### config.mk
export PLATFORM = ihp-sg13g2
export DESIGN_NAME = adc_scan_sequencer
export DESIGN_NICKNAME = d
export VERILOG_FILES = /design/src/rtl/adc_scan_sequencer.sv
export SDC_FILE = /design/constraint.sdc
export NUM_CORES = 1
export LEC_CHECK = 0
export BUFFER_PORTS_ARGS = -buffer_cell sg13g2_buf_2
export CAP_MARGIN = 30
export CORE_MARGIN = 22
export CORE_UTILIZATION = 55
export CTS_CLUSTER_DIAMETER = 50
export DETAILED_ROUTE_END_ITERATION = 10
export PLACE_DENSITY = 0.82
export SLEW_MARGIN = 20
export SYNTH_ARGS = -nofsm -noshare
export SYNTH_HDL_FRONTEND = slang
export SYNTH_SLANG_ARGS = --single-unit
### constraint.sdc
create_clock -name CLOCK_50 -period 2 [get_ports CLOCK_50]
set_clock_uncertainty 0.2 [all_clocks]
set_input_delay 0.4 -clock CLOCK_50 [delete_from_list [all_inputs] [get_ports CLOCK_50]]
set_output_delay 0.4 -clock CLOCK_50 [all_outputs]
set_load 0.01 [all_outputs]
### src/rtl/adc_scan_sequencer.sv
// Round-robin scan sequencer for the LTC2308 conversion engine: walks the enabled
// channels with a 4-phase req/done handshake and keeps the latest result per channel.
module adc_scan_sequencer #(
    parameter int unsigned SCAN_INTERVAL = 15000,
    parameter int unsigned TIMEOUT       = 2000
) (
    input  logic        CLOCK_50,
    input  logic        reset_n,
    input  logic        scan_en,
    input  logic [7:0]  ch_mask,
    input  logic        err_clr,
    output logic        adc_req,
    output logic [2:0]  adc_chan,
    input  logic        adc_done,
    input  logic [11:0] adc_result,
    output logic [95:0] ch_data,
    output logic [7:0]  ch_valid,
    output logic        data_strobe,
    output logic [2:0]  data_chan,
    output logic        frame_done,
    output logic        timeout_err,
    output logic        busy
);

    localparam int unsigned CNT_MAX = (TIMEOUT > SCAN_INTERVAL) ? TIMEOUT : SCAN_INTERVAL;
    localparam int          CNT_W   = $clog2(CNT_MAX + 1);
    localparam logic [CNT_W-1:0] TO_LAST = CNT_W'(TIMEOUT - 1);
    localparam logic [CNT_W-1:0] SI_LAST = CNT_W'(SCAN_INTERVAL - 1);

    typedef enum logic [2:0] {
        S_IDLE,
        S_START,
        S_CONVERT,
        S_STORE,
        S_NEXT,
        S_WAIT
    } state_t;

    function automatic logic [2:0] lowest_bit(input logic [7:0] m);
        lowest_bit = 3'd0;
        for (int i = 7; i >= 0; i--) begin
            if (m[i]) lowest_bit = 3'(i);
        end
    endfunction

    // {found, index} of the lowest mask bit strictly above cur
    function automatic logic [3:0] next_above(input logic [7:0] m, input logic [2:0] cur);
        next_above = 4'd0;
        for (int i = 7; i >= 0; i--) begin
            if (m[i] && (i > int'(cur))) next_above = {1'b1, 3'(i)};
        end
    endfunction

    state_t           state_q, state_d;
    logic             adc_req_q, adc_req_d;
    logic [2:0]       adc_chan_q, adc_chan_d;
    logic [7:0]       mask_q, mask_d;
    logic [CNT_W-1:0] cnt_q, cnt_d;
    logic [7:0]       ch_valid_q, ch_valid_d;
    logic             data_strobe_q, data_strobe_d;
    logic [2:0]       data_chan_q, data_chan_d;
    logic             frame_done_q, frame_done_d;
    logic             timeout_err_q, timeout_err_d;
    logic             busy_q, busy_d;
    logic [11:0]      ch_data_q [8];
    logic             sync1_q, done_s_q, done_s_dly_q;
    logic             done_rise;
    logic             store_en;
    logic             timeout_set;
    logic [3:0]       nxt;

    assign done_rise = done_s_q & ~done_s_dly_q;
    assign nxt       = next_above(mask_q, adc_chan_q);

    always_ff @(posedge CLOCK_50 or negedge reset_n) begin
        if (!reset_n) begin
            sync1_q      <= 1'b0;
            done_s_q     <= 1'b0;
            done_s_dly_q <= 1'b0;
        end else begin
            sync1_q      <= adc_done;
            done_s_q     <= sync1_q;
            done_s_dly_q <= done_s_q;
        end
    end

    always_comb begin
        state_d       = state_q;
        adc_req_d     = adc_req_q;
        adc_chan_d    = adc_chan_q;
        mask_d        = mask_q;
        cnt_d         = cnt_q;
        ch_valid_d    = ch_valid_q;
        data_strobe_d = 1'b0;
        data_chan_d   = data_chan_q;
        frame_done_d  = 1'b0;
        store_en      = 1'b0;
        timeout_set   = 1'b0;
        case (state_q)
            S_IDLE: begin
                adc_req_d = 1'b0;
                if (scan_en && (ch_mask != 8'd0)) begin
                    mask_d     = ch_mask;
                    adc_chan_d = lowest_bit(ch_mask);
                    state_d    = S_START;
                end
            end
            S_START: begin
                // previous handshake must have returned to zero first
                if (!done_s_q) begin
                    adc_req_d = 1'b1;
                    cnt_d     = '0;
                    state_d   = S_CONVERT;
                end
            end
            S_CONVERT: begin
                cnt_d = cnt_q + CNT_W'(1);
                if (done_rise) begin
                    state_d = S_STORE;
                end else if (cnt_q == TO_LAST) begin
                    adc_req_d   = 1'b0;
                    timeout_set = 1'b1;
                    state_d     = S_NEXT;
                end
            end
            S_STORE: begin
                adc_req_d              = 1'b0;
                store_en               = 1'b1;
                ch_valid_d[adc_chan_q] = 1'b1;
                data_chan_d            = adc_chan_q;
                data_strobe_d          = 1'b1;
                state_d                = S_NEXT;
            end
            S_NEXT: begin
                if (!scan_en) begin
                    state_d = S_IDLE;
                end else if (nxt[3]) begin
                    adc_chan_d = nxt[2:0];
                    state_d    = S_START;
                end else begin
                    frame_done_d = 1'b1;
                    cnt_d        = '0;
                    if (SCAN_INTERVAL == 0) begin
                        if (ch_mask != 8'd0) begin
                            mask_d     = ch_mask;
                            adc_chan_d = lowest_bit(ch_mask);
                            state_d    = S_START;
                        end else begin
                            state_d = S_IDLE;
                        end
                    end else begin
                        state_d = S_WAIT;
                    end
                end
            end
            S_WAIT: begin
                cnt_d = cnt_q + CNT_W'(1);
                if (cnt_q == SI_LAST) begin
                    if (scan_en && (ch_mask != 8'd0)) begin
                        mask_d     = ch_mask;
                        adc_chan_d = lowest_bit(ch_mask);
                        state_d    = S_START;
                    end else begin
                        state_d = S_IDLE;
                    end
                end
            end
            default: state_d = S_IDLE;
        endcase
        // a timeout in the same cycle as err_clr keeps the flag set
        timeout_err_d = timeout_set ? 1'b1 : (err_clr ? 1'b0 : timeout_err_q);
        busy_d        = (state_d != S_IDLE);
    end

    always_ff @(posedge CLOCK_50 or negedge reset_n) begin
        if (!reset_n) begin
            state_q       <= S_IDLE;
            adc_req_q     <= 1'b0;
            adc_chan_q    <= 3'd0;
            mask_q        <= 8'd0;
            cnt_q         <= '0;
            ch_valid_q    <= 8'd0;
            data_strobe_q <= 1'b0;
            data_chan_q   <= 3'd0;
            frame_done_q  <= 1'b0;
            timeout_err_q <= 1'b0;
            busy_q        <= 1'b0;
            for (int i = 0; i < 8; i++) ch_data_q[i] <= 12'd0;
        end else begin
            state_q       <= state_d;
            adc_req_q     <= adc_req_d;
            adc_chan_q    <= adc_chan_d;
            mask_q        <= mask_d;
            cnt_q         <= cnt_d;
            ch_valid_q    <= ch_valid_d;
            data_strobe_q <= data_strobe_d;
            data_chan_q   <= data_chan_d;
            frame_done_q  <= frame_done_d;
            timeout_err_q <= timeout_err_d;
            busy_q        <= busy_d;
            if (store_en) ch_data_q[adc_chan_q] <= adc_result;
        end
    end

    for (genvar gi = 0; gi < 8; gi++) begin : g_ch_data
        assign ch_data[gi*12 +: 12] = ch_data_q[gi];
    end

    assign adc_req     = adc_req_q;
    assign adc_chan    = adc_chan_q;
    assign ch_valid    = ch_valid_q;
    assign data_strobe = data_strobe_q;
    assign data_chan   = data_chan_q;
    assign frame_done  = frame_done_q;
    assign timeout_err = timeout_err_q;
    assign busy        = busy_q;

endmodule

[After elaboration in Yosys (flattened, before gate mapping)]
Cells that the tools add are included.
Cells by class
  muxes and demuxes: 54
  $lt $le $gt $ge: 11
  add/subtract/negate cells: 1
  equal/unequal tests: 14
  bitwise logic cells: 4
  reductions and logical operators: 24
Operators by type and width (count)
  bitwise mux 96 bit: 1
  two-way mux 3 bit: 19
  two-way mux 14 bit: 3
  case mux 14 bit (3 select lines): 1
  demux 12 bit (select 3 bit): 1
  two-way mux 4 bit: 7
  case mux 3 bit (6 select lines): 1
  two-way mux 8 bit: 2
  case mux 8 bit (2 select lines): 1
  adder 14 x 1 -> 14 bit, second input constant: 1
  equality test 14 x 11 -> 1 bit, second input constant: 1
  equality test 14 bit, second input constant: 1
  two-way mux 1 bit: 14
  != test 2 bit, second input constant: 7
  > comparator 3 bit, first input constant: 4
  two-way mux 12 bit: 1
  AND reduction 4 bit: 3
  nonzero test 3 bit: 4
  logical AND 1 bit: 10
  case mux 3 bit (3 select lines): 1
  bitwise OR 8 bit: 1
  nonzero test 8 bit: 1
  equality test 3 x 2 -> 1 bit, second input constant: 2
  equality test 3 bit, second input constant: 2
  other kinds (16): 19
Storage, ports and cells
  register bits after elaboration: 143
  output and inout port bits: 115
  word-level logic and storage cells: 130
  input bits: 25

[Depth between registers and ports, before layout]
Gate-level depths: netlist of run 1.
  depth after elaboration: 13
  depth in mapped cells: 8
  depth with buffers taken out: 5

[Least setup slack after synthesis of run 1]
OpenSTA, ideal clock, no wires.
  path kind: input port to flip-flop
  start point: in ch_mask[7]
  end point: reg mask_q[5]
  arrival: 1.151 ns
  required time: 1.677 ns
  cell stages on the path: 6
  path slack: 0.526 ns
  path buffers: 1
  path through: nor4_1 nand3_1 nand3_1 nor2_1 buf_1 mux2_2
On the way
  word-level cells in the longest chain between the ends: 5
Ends and longest elaborated chain
  start, declared: line 10  | input logic [7:0] ch_mask,
  nonzero test 8 bit *: line 102, 159
  logical AND 1 bit *: line 102, 159
  two-way mux 8 bit *
  two-way mux 8 bit
  case mux 8 bit (2 select lines) *
  end signal, assigned: line 193  | mask_q <= mask_d;
  end, declared: line 57  | logic [7:0] mask_q, mask_d;
Every way passes the cells marked *; elsewhere a longest branch is shown, timed or not. The select of a mux whose other input is x is not followed.
A chain may end at the register's enable or synchronous reset.

[Final worst setup path of run 1]
  start point: reg adc_chan_q[2], in the netlist adc_chan[2]
  end point: reg cnt_q[11]
On the way
  word-level cells in the longest chain between the ends: 11
Ends and longest elaborated chain
  start, declared: line 56  | logic [2:0] adc_chan_q, adc_chan_d;
  start signal, assigned: line 192  | adc_chan_q <= adc_chan_d;
  > comparator 3 bit: line 50  | if (m[i] && (i > int'(cur))) next_above = {1'b1, 3'(i)};
  logical AND 1 bit: line 50
  two-way mux 4 bit (6 in series): line 50
  two-way mux 4 bit *: line 50
  != test 2 bit (no line) *
  AND reduction 4 bit (no line) *
  end signal, assigned: line 194  | cnt_q <= cnt_d;
  end, declared: line 58  | logic [CNT_W-1:0] cnt_q, cnt_d;
Every way passes the cells marked *; elsewhere a longest branch is shown, timed or not.

==> implementation parameters, run 1 <==
Parameter                              Value

CTS
  Resized Gates After CTS    0
  Clock Root Buffer    buf_8
  Total clock buffers created by CTS    around 50
  Post-CTS Setup Repair Bufs    0
  Buffers from clock root to sink, at most    3
  CTS sink cnt    roughly 140
  H-Tree Level Count    5
  CTS tree    done
  Clk pin slew, worst setup/hold paths    approximately 30 ps
  Clock latency of the later-clocked register in the worst-skew pair    360 ps

STA
  Relative slew margins    just over 80%
  Period utilisation layout    between 80% and 90%
  Worst Tran Pin Value    440 ps
  Endpoints failing hold    0
  Setup repair after global routing missed its margin    no
  Final total negative setup slack    0 ps
  Highest clock rate    slightly below 600 MHz
  Time the final worst path needs with I/O delays and setup    1730 ps
  Number of max-fanout violations in the final report    1
  Final Setup Violations    0
  Count of final max-slew check failures    0

Detailed routing
  Number of DRC violations after detailed-routing iteration 0    around 300
  Metal4 WL    approximately 750 microns
  DR DRC count    0
  Routed wl Metal3    around 12000 microns
  Routed length per placed instance    between 30 and 40 microns
  Wirelength, routed    approximately 26000 microns
  Routed Antenna Nets    0
  Via density    around 6.6
  First drt pass iteration count    5
  Vias after detailed routing    about 4800
  DRT Metal2 WL    ~13000 microns

Cells and area
  ANT cells    0
  Most common library cell in the layout ignoring fill and taps    buf_2
  Post-synthesis to final-layout area growth    25.8%
  Fill cell instance count of the final layout    about 810
  Layout cell share with drive strength beyond 1    between 20% and 30%
  Most frequent cells in the layout    buf_2 (145), dfrbpq_1 (142), mux2_1 (105)
  Net count reported at finish    around 750

Floorplan
  Area of the core region    20100 sq um
  Area of the die    around 35000 sq um
  Y dimension of the die    188 microns
  Number of well-tap cells placed    0
  FP Rows    37
  Die span in x    roughly 190 microns
  Count of boundary I/O pins    140
  Starting Density    between 50% and 60%

Logic synthesis
  Area share of xor/xnor cells in the synthesized design    less than 1%
  Multiplexer share of the synthesized area    around 17%
  Seq/Total Area, Yosys    slightly above 60%
  Net count after synthesis    about 540
  Syn Inst Count    ~520
  Share of synthesized cell area in and, or, nand and nor gates    12.1%
  Synth Cell Area    between 10000 and 15000 sq um
  Count of warnings emitted by yosys    1
  Top_reg_cell synth    dfrbpq_1
  Number of unique standard cell types used by synthesis    36
  Syn_area_per_cell    about 22 sq um
  Yosys reg bits    roughly 140
  Combinational family with the most area after synthesis    multiplexers
  Compound-gate portion of the synthesized area    5.53%

Placed design
  RePlAce Congestion    0.601
  I/O Buffers    about 140
  Detailed-placement wirelength estimate    roughly 18000 microns

Outcome
  Run status    finished with violations
  Failing checks    max-fanout violations

Hold path
  Hold-critical path endpoint    frame_done
  Path category of the worst min-delay check    input pin to flip-flop
  Hold Crit Depth    2
  Startpoint of the worst hold path    scan_en

Power
  Power Dens Cells    around 770 nW/um^2
  Total chip power    between 10000 and 15000 uW
  Maximum vdd drop    ~15 mV
  Static leakage    approximately 0.49 uW

Setup path
  Required time reported for the critical path endpoint    2030 ps
  Maximum fanout along the worst path    8
  Kind of cell with the highest combined delay on the critical path    compound AO/OA/AOI/OAI gates
  Minimum setup slack among reg-to-reg paths    roughly 270 ps
  Setup crit start kind    flip-flop
  Crit path kind    flip-flop to flip-flop
  Data arrival at the endpoint of the critical path    roughly 1800 ps
  Number of buffer and inverter stages on the critical path    2
  Cell occurring most often along the worst timing path    buf_2
  Worst reg2reg path endpoint    cnt_q[11]
  Max stage delay cell, worst path    dfrbpq_1
  Endpoint type of the worst setup path    flip-flop
  Worst reg2reg startpoint    adc_chan[2]
  Max stage delay on crit path    about 260 ps
  Cell-by-cell trace of the critical path    buf_2 > and2_1 > a21o_1 > nand4_1 > o21ai_1 > buf_2 > a22oi_1
  Worst reg-to-reg path cell count    7

Global route
  Total Routing Usage GR    under 10%
  Vias in the first global route    between 4000 and 5000
  Final global-route overflow total    0
  First-pass GRT wire length    approximately 39000 microns
  Antenna violations before repair    0
  Pin count of the biggest net entering global routing    17

Run
  Number of violations of the max-capacitance limit    0
## layout make-up
cell class | instances | area (sq um) | share of cell area, %
timing repair buffer | 192 | 1740 | 12.1
multi-input combinational | 314 | 3950 | 27.5
clock inverter | 14 | 76.2 | 0.531
inverter | 22 | 127 | 0.885
clock buffer | 49 | 1500 | 10.5
sequential | 142 | 6960 | 48.5
## worst register-to-register path: stages, from the launching register on
cell and delay, ps:
dfrbpq_1 260, buf_2 160, and2_1 140, a21o_1 150, nand4_1 150, o21ai_1 260
buf_2 210, a22oi_1 80
## registers in the layout, indices dropped and copies added, names as in the netlist
register / flops
ch_data: 96
frame_done: 1
done_s_q: 1
done_s_dly_q: 1
ch_valid: 8
mask_q: 7
sync1_q: 1
timeout_err: 1
data_chan: 3
state_q: 3
busy: 1
adc_req: 1
data_strobe: 1
cnt_q: 14
adc_chan: 3
## power by group
group | switching (uW) | internal (uW)
Combinational | 1130 | 1070
Clock | 1030 | 2390
Sequential | 415 | 5020
## how the worst max path moves through the flow
stage,start,endpoint,slack [ps],depth (start not counted)
floorplan,ch_mask[7],mask_q[5],530,6
global placement,ch_mask[7],mask_q[5],330,7
detailed placement,adc_chan[2],cnt_q[11],300,7
CTS,adc_chan[2],cnt_q[11],290,7
global route,adc_chan[1],cnt_q[11],110,6
finish,adc_chan[2],cnt_q[11],270,7
## through the flow
step	hold WS (ps)	utilization [%]	setup WS, ps	instance area [sq um]	instances
floorplan	-16.4	-	526	11400	517
global placement	-15.3	63.5	334	12700	668
detailed placement	-13.4	63.5	296	12700	668
CTS	18.7	71.5	287	14400	733
global route	13.7	71.5	111	14400	733
finish	24.9	71.5	267	14400	733
## what timing repair did
action                                 4_1_cts  5_1_grt
hold buffers                                 2        0
endpoints found under the hold margin        2        0
setup endpoints to repair                    0        0
## cells in the mapped netlist (9+ instances only)
cell type | instances | area share (%)
o21ai_1 | 26 | 2.1
nand2b_1 | 18 | 1.4
nand3_1 | 15 | 1.2
nor2b_1 | 9 | 0.72
inv_1 | 20 | 0.95
or2_1 | 11 | 0.87
buf_2 | 9 | 0.72
nand2_1 | 21 | 1.3
buf_1 | 25 | 1.6
dfrbpq_1 | 142 | 61
a22oi_1 | 14 | 1.3
nor2_1 | 24 | 1.5
mux2_1 | 105 | 17
a21oi_1 | 13 | 1.0
## routing by layer
| metal | share of wire, % | vias to the layer above | global-route usage [%] |
|---|---|---|---|
| Metal1 | - | 2349 | - |
| Metal2 | 52 | 2350 | 24.1 |
| Metal3 | 45 | 148 | 15.1 |
| Metal4 | 2.9 | 2 | 0.0753 |
| Metal5 | 0.14 | - | 0 |
## cells by family (layout without fill, tap and decap cells)
family | count (synthesis) | in the layout
DFF | 142 | 142
xor gates and xnor gates | 1 | 1
muxes | 106 | 106
and+or+nand+nor | 145 | 145
AOI/OAI and AO/OA | 62 | 62
buffers and inverters | 61 | 277
Power figures use the tool's default switching activity.
==> run 2: changes to the inputs <==
==> constraint.sdc (replaced) <==
create_clock -name CLOCK_50 -period 1.6 [get_ports CLOCK_50]
set_clock_uncertainty 0.2 [all_clocks]
set_input_delay 0.32 -clock CLOCK_50 [delete_from_list [all_inputs] [get_ports CLOCK_50]]
set_output_delay 0.32 -clock CLOCK_50 [all_outputs]
set_load 0.01 [all_outputs]
==> implementation parameters, run 2 (synthesized netlist as in run 1, its figures left out) <==
Parameter                              Value

Floorplan
  Count of boundary I/O pins    140 (unchanged)
  Area of the core region    20100 sq um (unchanged)
  Number of well-tap cells placed    0 (unchanged)
  Area of the die    35400 sq um (unchanged)
  Starting Density    56.8% (unchanged)
  FP Rows    37 (unchanged)
  Y dimension of the die    188 microns (unchanged)
  Die span in x    188 microns (unchanged)

Hold path
  Hold Crit Depth    2 (unchanged)
  Path category of the worst min-delay check    input pin to flip-flop

Global route
  Final global-route overflow total    0 (unchanged)
  First-pass GRT wire length    38800 microns (+0.44%)
  Total Routing Usage GR    9.66% (+0.088 points)
  Vias in the first global route    5066 (+2.5%)
  Antenna violations before repair    0 (unchanged)
  Pin count of the biggest net entering global routing    17 (unchanged)

Detailed routing
  Wirelength, routed    26200 microns (+2.2%)
  DR DRC count    0 (unchanged)
  Routed wl Metal3    11700 microns (+0.83%)
  Number of DRC violations after detailed-routing iteration 0    263 (-12%)
  DRT Metal2 WL    13700 microns (+3.7%)
  First drt pass iteration count    4 (-1)
  Routed Antenna Nets    0 (unchanged)
  Routed length per placed instance    33.7 microns (-3.7%)
  Vias after detailed routing    4997 (+3.1%)
  Metal4 WL    757 microns (+0.93%)
  Via density    6.42 (-2.9%)

Cells and area
  Net count reported at finish    791 (+6.0%)
  ANT cells    0 (unchanged)
  Post-Layout Inst Area    14900 sq um (+3.9%)
  Max FFs per register    96 (unchanged)
  Post-synthesis to final-layout area growth    30.8%
  Share of the core filled with cells    74.3% (+2.8 points)
  Fill cell instance count of the final layout    746 (-7.3%)
  Most common library cell in the layout ignoring fill and taps    buf_2
  Layout cell share with drive strength beyond 1    30.5% (+1.3 points)
  Most frequent cells in the layout    buf_2 (155), dfrbpq_1 (140), mux2_1 (105)
  Multi-input gate area in the final layout    3990 sq um (+1.0%)
  Number of non-filler instances in the completed layout    778 (+6.1%)
  Storage cell area    6960 sq um (about the same)

STA
  Worst Tran Pin Value    300 ps (-141 ps)
  Final Setup Violations    0 (unchanged)
  Highest clock rate    635 MHz (+10%)
  Number of max-fanout violations in the final report    1 (unchanged)
  Setup repair after global routing missed its margin    yes
  Time the final worst path needs with I/O delays and setup    1580 ps (-158 ps)
  Relative slew margins    88.1% (+5.6 points)
  Count of final max-slew check failures    0 (unchanged)
  Period utilisation layout    98.4% (+12 points)
  Endpoints failing hold    0 (unchanged)

CTS
  CTS tree    done
  CTS sink cnt    142 (unchanged)
  Buffers from clock root to sink, at most    3 (unchanged)
  H-Tree Level Count    5 (unchanged)
  Clock latency of the later-clocked register in the worst-skew pair    370 ps (about the same)
  Clk pin slew, worst setup/hold paths    30 ps (about the same)
  Total clock buffers created by CTS    49 (unchanged)
  Clock Root Buffer    buf_8

Power
  Power Dens Cells    937 nW/um^2 (+22%)
  Static leakage    0.465 uW (-4.8%)
  Maximum vdd drop    15.2 mV (-0.58%)
  Total chip power    14000 uW (+26%)

Setup path
  Max stage delay on crit path    290 ps (+30 ps)
  Crit path depth    6 (-1)
  Setup crit start kind    flip-flop
  Kind of cell with the highest combined delay on the critical path    simple AND/OR/NAND/NOR gates
  Crit path kind    flip-flop to flip-flop
  Data arrival at the endpoint of the critical path    1610 ps (-150 ps)
  Max stage delay cell, worst path    nand4_1
  Required time reported for the critical path endpoint    1630 ps (-400 ps)
  Endpoint type of the worst setup path    flip-flop
  Number of buffer and inverter stages on the critical path    1 (-1)
  Maximum fanout along the worst path    6 (-2)
  Worst reg-to-reg path cell count    6 (-1)
  Cell-by-cell trace of the critical path    buf_1 > and4_1 > nand4_1 > or3_1 > a22oi_1 > o21ai_1

Run
  Number of violations of the max-capacitance limit    0 (unchanged)

Outcome
  Run status    finished with violations
  Failing checks    max-fanout violations

Placed design
  Dpl cells    687 (+2.8%)
  Placed standard-cell area    12900 sq um (+1.3%)
  RePlAce Congestion    0.605 (+0.62%)
  Detailed-placement wirelength estimate    18700 microns (+1.2%)
  I/O Buffers    139 (unchanged)
-- run 2: worst paths after layout --
path	end	startpoint	slack, ps
min in group asynchronous	ch_data[13]	reset_n	160
hold reg to reg	done_s_dly_q	done_s_q	70
max in group asynchronous	ch_valid[4]	reset_n	660
setup reg to reg	cnt_q[10]	cnt_q[1]	20
hold / removal	ch_data[52]	adc_result[4]	20
setup / recovery	cnt_q[10]	cnt_q[1]	20
-- run 2: layout make-up --
cell class / instances / share of cell area (%)
Sequential cell: 142 / 46.7
Multi-Input combinational cell: 314 / 26.8
Timing Repair Buffer: 237 / 15.1
Clock buffer: 49 / 10.1
Inverter: 22 / 0.851
Clock inverter: 14 / 0.511
-- run 2: metal layers --
layer | global-route usage [%] | up-vias | share of wire, %
Metal5 | 0 | - | 0
Metal4 | 0 | 0 | 2.9
Metal3 | 15.2 | 146 | 45
Metal2 | 24.4 | 2423 | 52
Metal1 | - | 2428 | -
-- run 2: report_power, final --
| group | internal, uW | switching [uW] |
|---|---|---|
| clock | 2990 | 1290 |
| combinational | 1440 | 1500 |
| sequential | 6280 | 483 |
-- run 2: stage by stage --
step / setup WS (ps) / hold slack, ps / TNS, ps
2_1_floorplan: 133 / -16.4 / 0
4_1_cts: -10.0 / -18.1 / -11.7
5_1_grt: -30.0 / 4.37 / -55.4
3_5_place_dp: -51.7 / -11.1 / -157
3_3_place_gp: 31.0 / -13.2 / 0
6_report: 24.8 / 15.3 / 0
-- run 2: what timing repair did --
item / in CTS / in global routing
setup buffers: 1 / 10
endpoints found under the setup margin: 12 / 72
pin swaps: 1 / 9
hold endpoints to repair: 26 / 1
gates resized for setup: 1 / 15
hold buffers: 16 / 1
==> run 3: changes to the inputs <==
==> constraint.sdc (replaced) <==
create_clock -name CLOCK_50 -period 1.6 [get_ports CLOCK_50]
set_clock_uncertainty 0.2 [all_clocks]
set_input_delay 0.16 -clock CLOCK_50 [delete_from_list [all_inputs] [get_ports CLOCK_50]]
set_output_delay 0.16 -clock CLOCK_50 [all_outputs]
set_load 0.01 [all_outputs]
==> implementation parameters, run 3 (synthesized netlist as in run 1, its figures left out) <==
Parameter                              Value

CTS
  Clk pin slew, worst setup/hold paths    20 ps (about the same)
  Clock Root Buffer    buf_8
  Clock latency of the later-clocked register in the worst-skew pair    360 ps (about the same)
  Total clock buffers created by CTS    49 (unchanged)
  Buffers from clock root to sink, at most    3 (unchanged)
  CTS sink cnt    142 (unchanged)
  CTS tree    done
  H-Tree Level Count    5 (unchanged)

Cells and area
  ANT cells    0 (unchanged)
  Fill cell instance count of the final layout    714 (-4.3%)
  Most frequent cells in the layout    buf_2 (154), dfrbpq_1 (140), mux2_1 (105)
  Net count reported at finish    796 (+0.63%)
  Max FFs per register    96 (unchanged)
  Most common library cell in the layout ignoring fill and taps    buf_2
  Post-synthesis to final-layout area growth    31.4%
  Share of the core filled with cells    74.7% (+0.34 points)
  Layout cell share with drive strength beyond 1    29.2% (-1.2 points)

STA
  Worst Tran Pin Value    283 ps (-16.2 ps)
  Number of max-fanout violations in the final report    1 (unchanged)
  Setup repair after global routing missed its margin    yes
  Relative slew margins    88.7% (+0.65 points)
  Time the final worst path needs with I/O delays and setup    1560 ps (-16.4 ps)
  Period utilisation layout    97.4% (-1.0 points)
  Final Setup Violations    0 (unchanged)
  Count of final max-slew check failures    0 (unchanged)
  Highest clock rate    642 MHz (+1.1%)
  Final Worst Setup Slack    41.2 ps (+16.4 ps)
  Endpoints failing hold    0 (unchanged)

Floorplan
  Die span in x    188 microns (unchanged)
  Y dimension of the die    188 microns (unchanged)
  Number of well-tap cells placed    0 (unchanged)
  Area of the die    35400 sq um (unchanged)
  Area of the core region    20100 sq um (unchanged)
  Starting Density    56.8% (unchanged)
  Count of boundary I/O pins    140 (unchanged)
  FP Rows    37 (unchanged)

Setup path
  Required time reported for the critical path endpoint    1640 ps (about the same)
  Minimum setup slack among reg-to-reg paths    40 ps (+20 ps)
  Endpoint type of the worst setup path    flip-flop
  Max stage delay cell, worst path    dfrbpq_1
  Crit path kind    flip-flop to flip-flop
  Data arrival at the endpoint of the critical path    1600 ps (about the same)
  Maximum fanout along the worst path    8 (+2)
  Max stage delay on crit path    250 ps (-40 ps)
  Cell-by-cell trace of the critical path    nor2b_2 > nand3_1 > buf_1 > nor2_2 > buf_1 > mux2_1
  Setup crit start kind    flip-flop
  Worst reg-to-reg path cell count    6 (unchanged)
  Cell occurring most often along the worst timing path    buf_1

Detailed routing
  Routed length per placed instance    33.2 microns (-1.3%)
  Wirelength, routed    26000 microns (-0.66%)
  Number of DRC violations after detailed-routing iteration 0    340 (+29%)
  Vias after detailed routing    4974 (-0.46%)
  Via density    6.35 (-1.1%)
  DR DRC count    0 (unchanged)
  Routed Antenna Nets    0 (unchanged)
  First drt pass iteration count    4 (unchanged)

Hold path
  Hold Crit Depth    2 (unchanged)
  Path category of the worst min-delay check    input pin to flip-flop

Outcome
  Run status    finished with violations
  Failing checks    max-fanout violations

Power
  Total chip power    13900 uW (-0.42%)
  Power Dens Cells    929 nW/um^2 (-0.88%)
  Static leakage    0.468 uW (+0.71%)
  Maximum vdd drop    12.0 mV (-21%)

Global route
  Pin count of the biggest net entering global routing    17 (unchanged)
  Vias in the first global route    5062 (-0.079%)
  Final global-route overflow total    0 (unchanged)
  Antenna violations before repair    0 (unchanged)
  Total Routing Usage GR    9.71% (+0.052 points)
  First-pass GRT wire length    39000 microns (+0.46%)

Placed design
  Post-placement setup slack    18.3 ps (+70.1 ps)
  Detailed-placement wirelength estimate    18700 microns (+0.30%)
  RePlAce Congestion    0.603 (-0.35%)
  I/O Buffers    139 (unchanged)

Run
  Number of violations of the max-capacitance limit    0 (unchanged)
==> run 3: cell count changes in the layout (fill, tap and decap cells not counted), sizes merged <==
cell and change:
buf -3, dlygate4sd3 +8
==> run 3: metrics by stage <==
step | hold WS, ps | cells | instance area, sq um | setup TNS, ps
2_1_floorplan | -16.4 | 517 | 11400 | 0
3_3_place_gp | -15.7 | 684 | 12900 | 0
3_5_place_dp | -9.49 | 684 | 12900 | 0
4_1_cts | 62.2 | 772 | 14900 | 0
5_1_grt | 58.7 | 783 | 15000 | -23.1
6_report | 71.2 | 783 | 15000 | 0
==> run 3: worst paths after layout <==
path                                  from            to
min in group asynchronous          reset_n   adc_chan[0]
worst max-delay path            state_q[1]   ch_data[65]
worst max register to register  state_q[1]   ch_data[65]
max in group asynchronous          reset_n   ch_data[28]
worst min-delay path              adc_done       sync1_q
worst min register to register    done_s_q  done_s_dly_q
==> run 3: where the power goes <==
group / switching [uW] / internal (uW)
sequential: 508 / 6280
combinational: 1430 / 1410
clock: 1300 / 2990
total: 3250 / 10700
==> run 3: worst max-delay path, delay by kind of cell, from the launching register on <==
kind,cells,cell delay (ps)
simple gates,3,400
buf+inv,2,360
flops,1,250
mux,1,220
==> run 3: area by class of cell <==
type | instances | area, sq um | area share, %
sequential | 142 | 6960 | 46.4
multi-input combinational | 314 | 3970 | 26.5
timing repair buffer | 242 | 2350 | 15.7
clock inverter | 14 | 76.2 | 0.508
inverter | 22 | 127 | 0.847
clock buffer | 49 | 1500 | 10.0
==> run 3: layer usage <==
metal   global-route usage, %  wire [microns]  vias to the layer above  share of wire, %
Metal1                      -               -                     2447                 -
Metal3                   15.1           11600                      142                45
Metal2                   24.7           13500                     2381                52
Metal5                      0              21                        -             0.081
Metal4                  0.201             907                        4               3.5
==> run 3: timing repair <==
action	CTS	global route
resized for setup	0	8
setup buffers	0	11
setup endpoints to repair	0	32
hold endpoints to repair	121	0
hold buffers	25	0
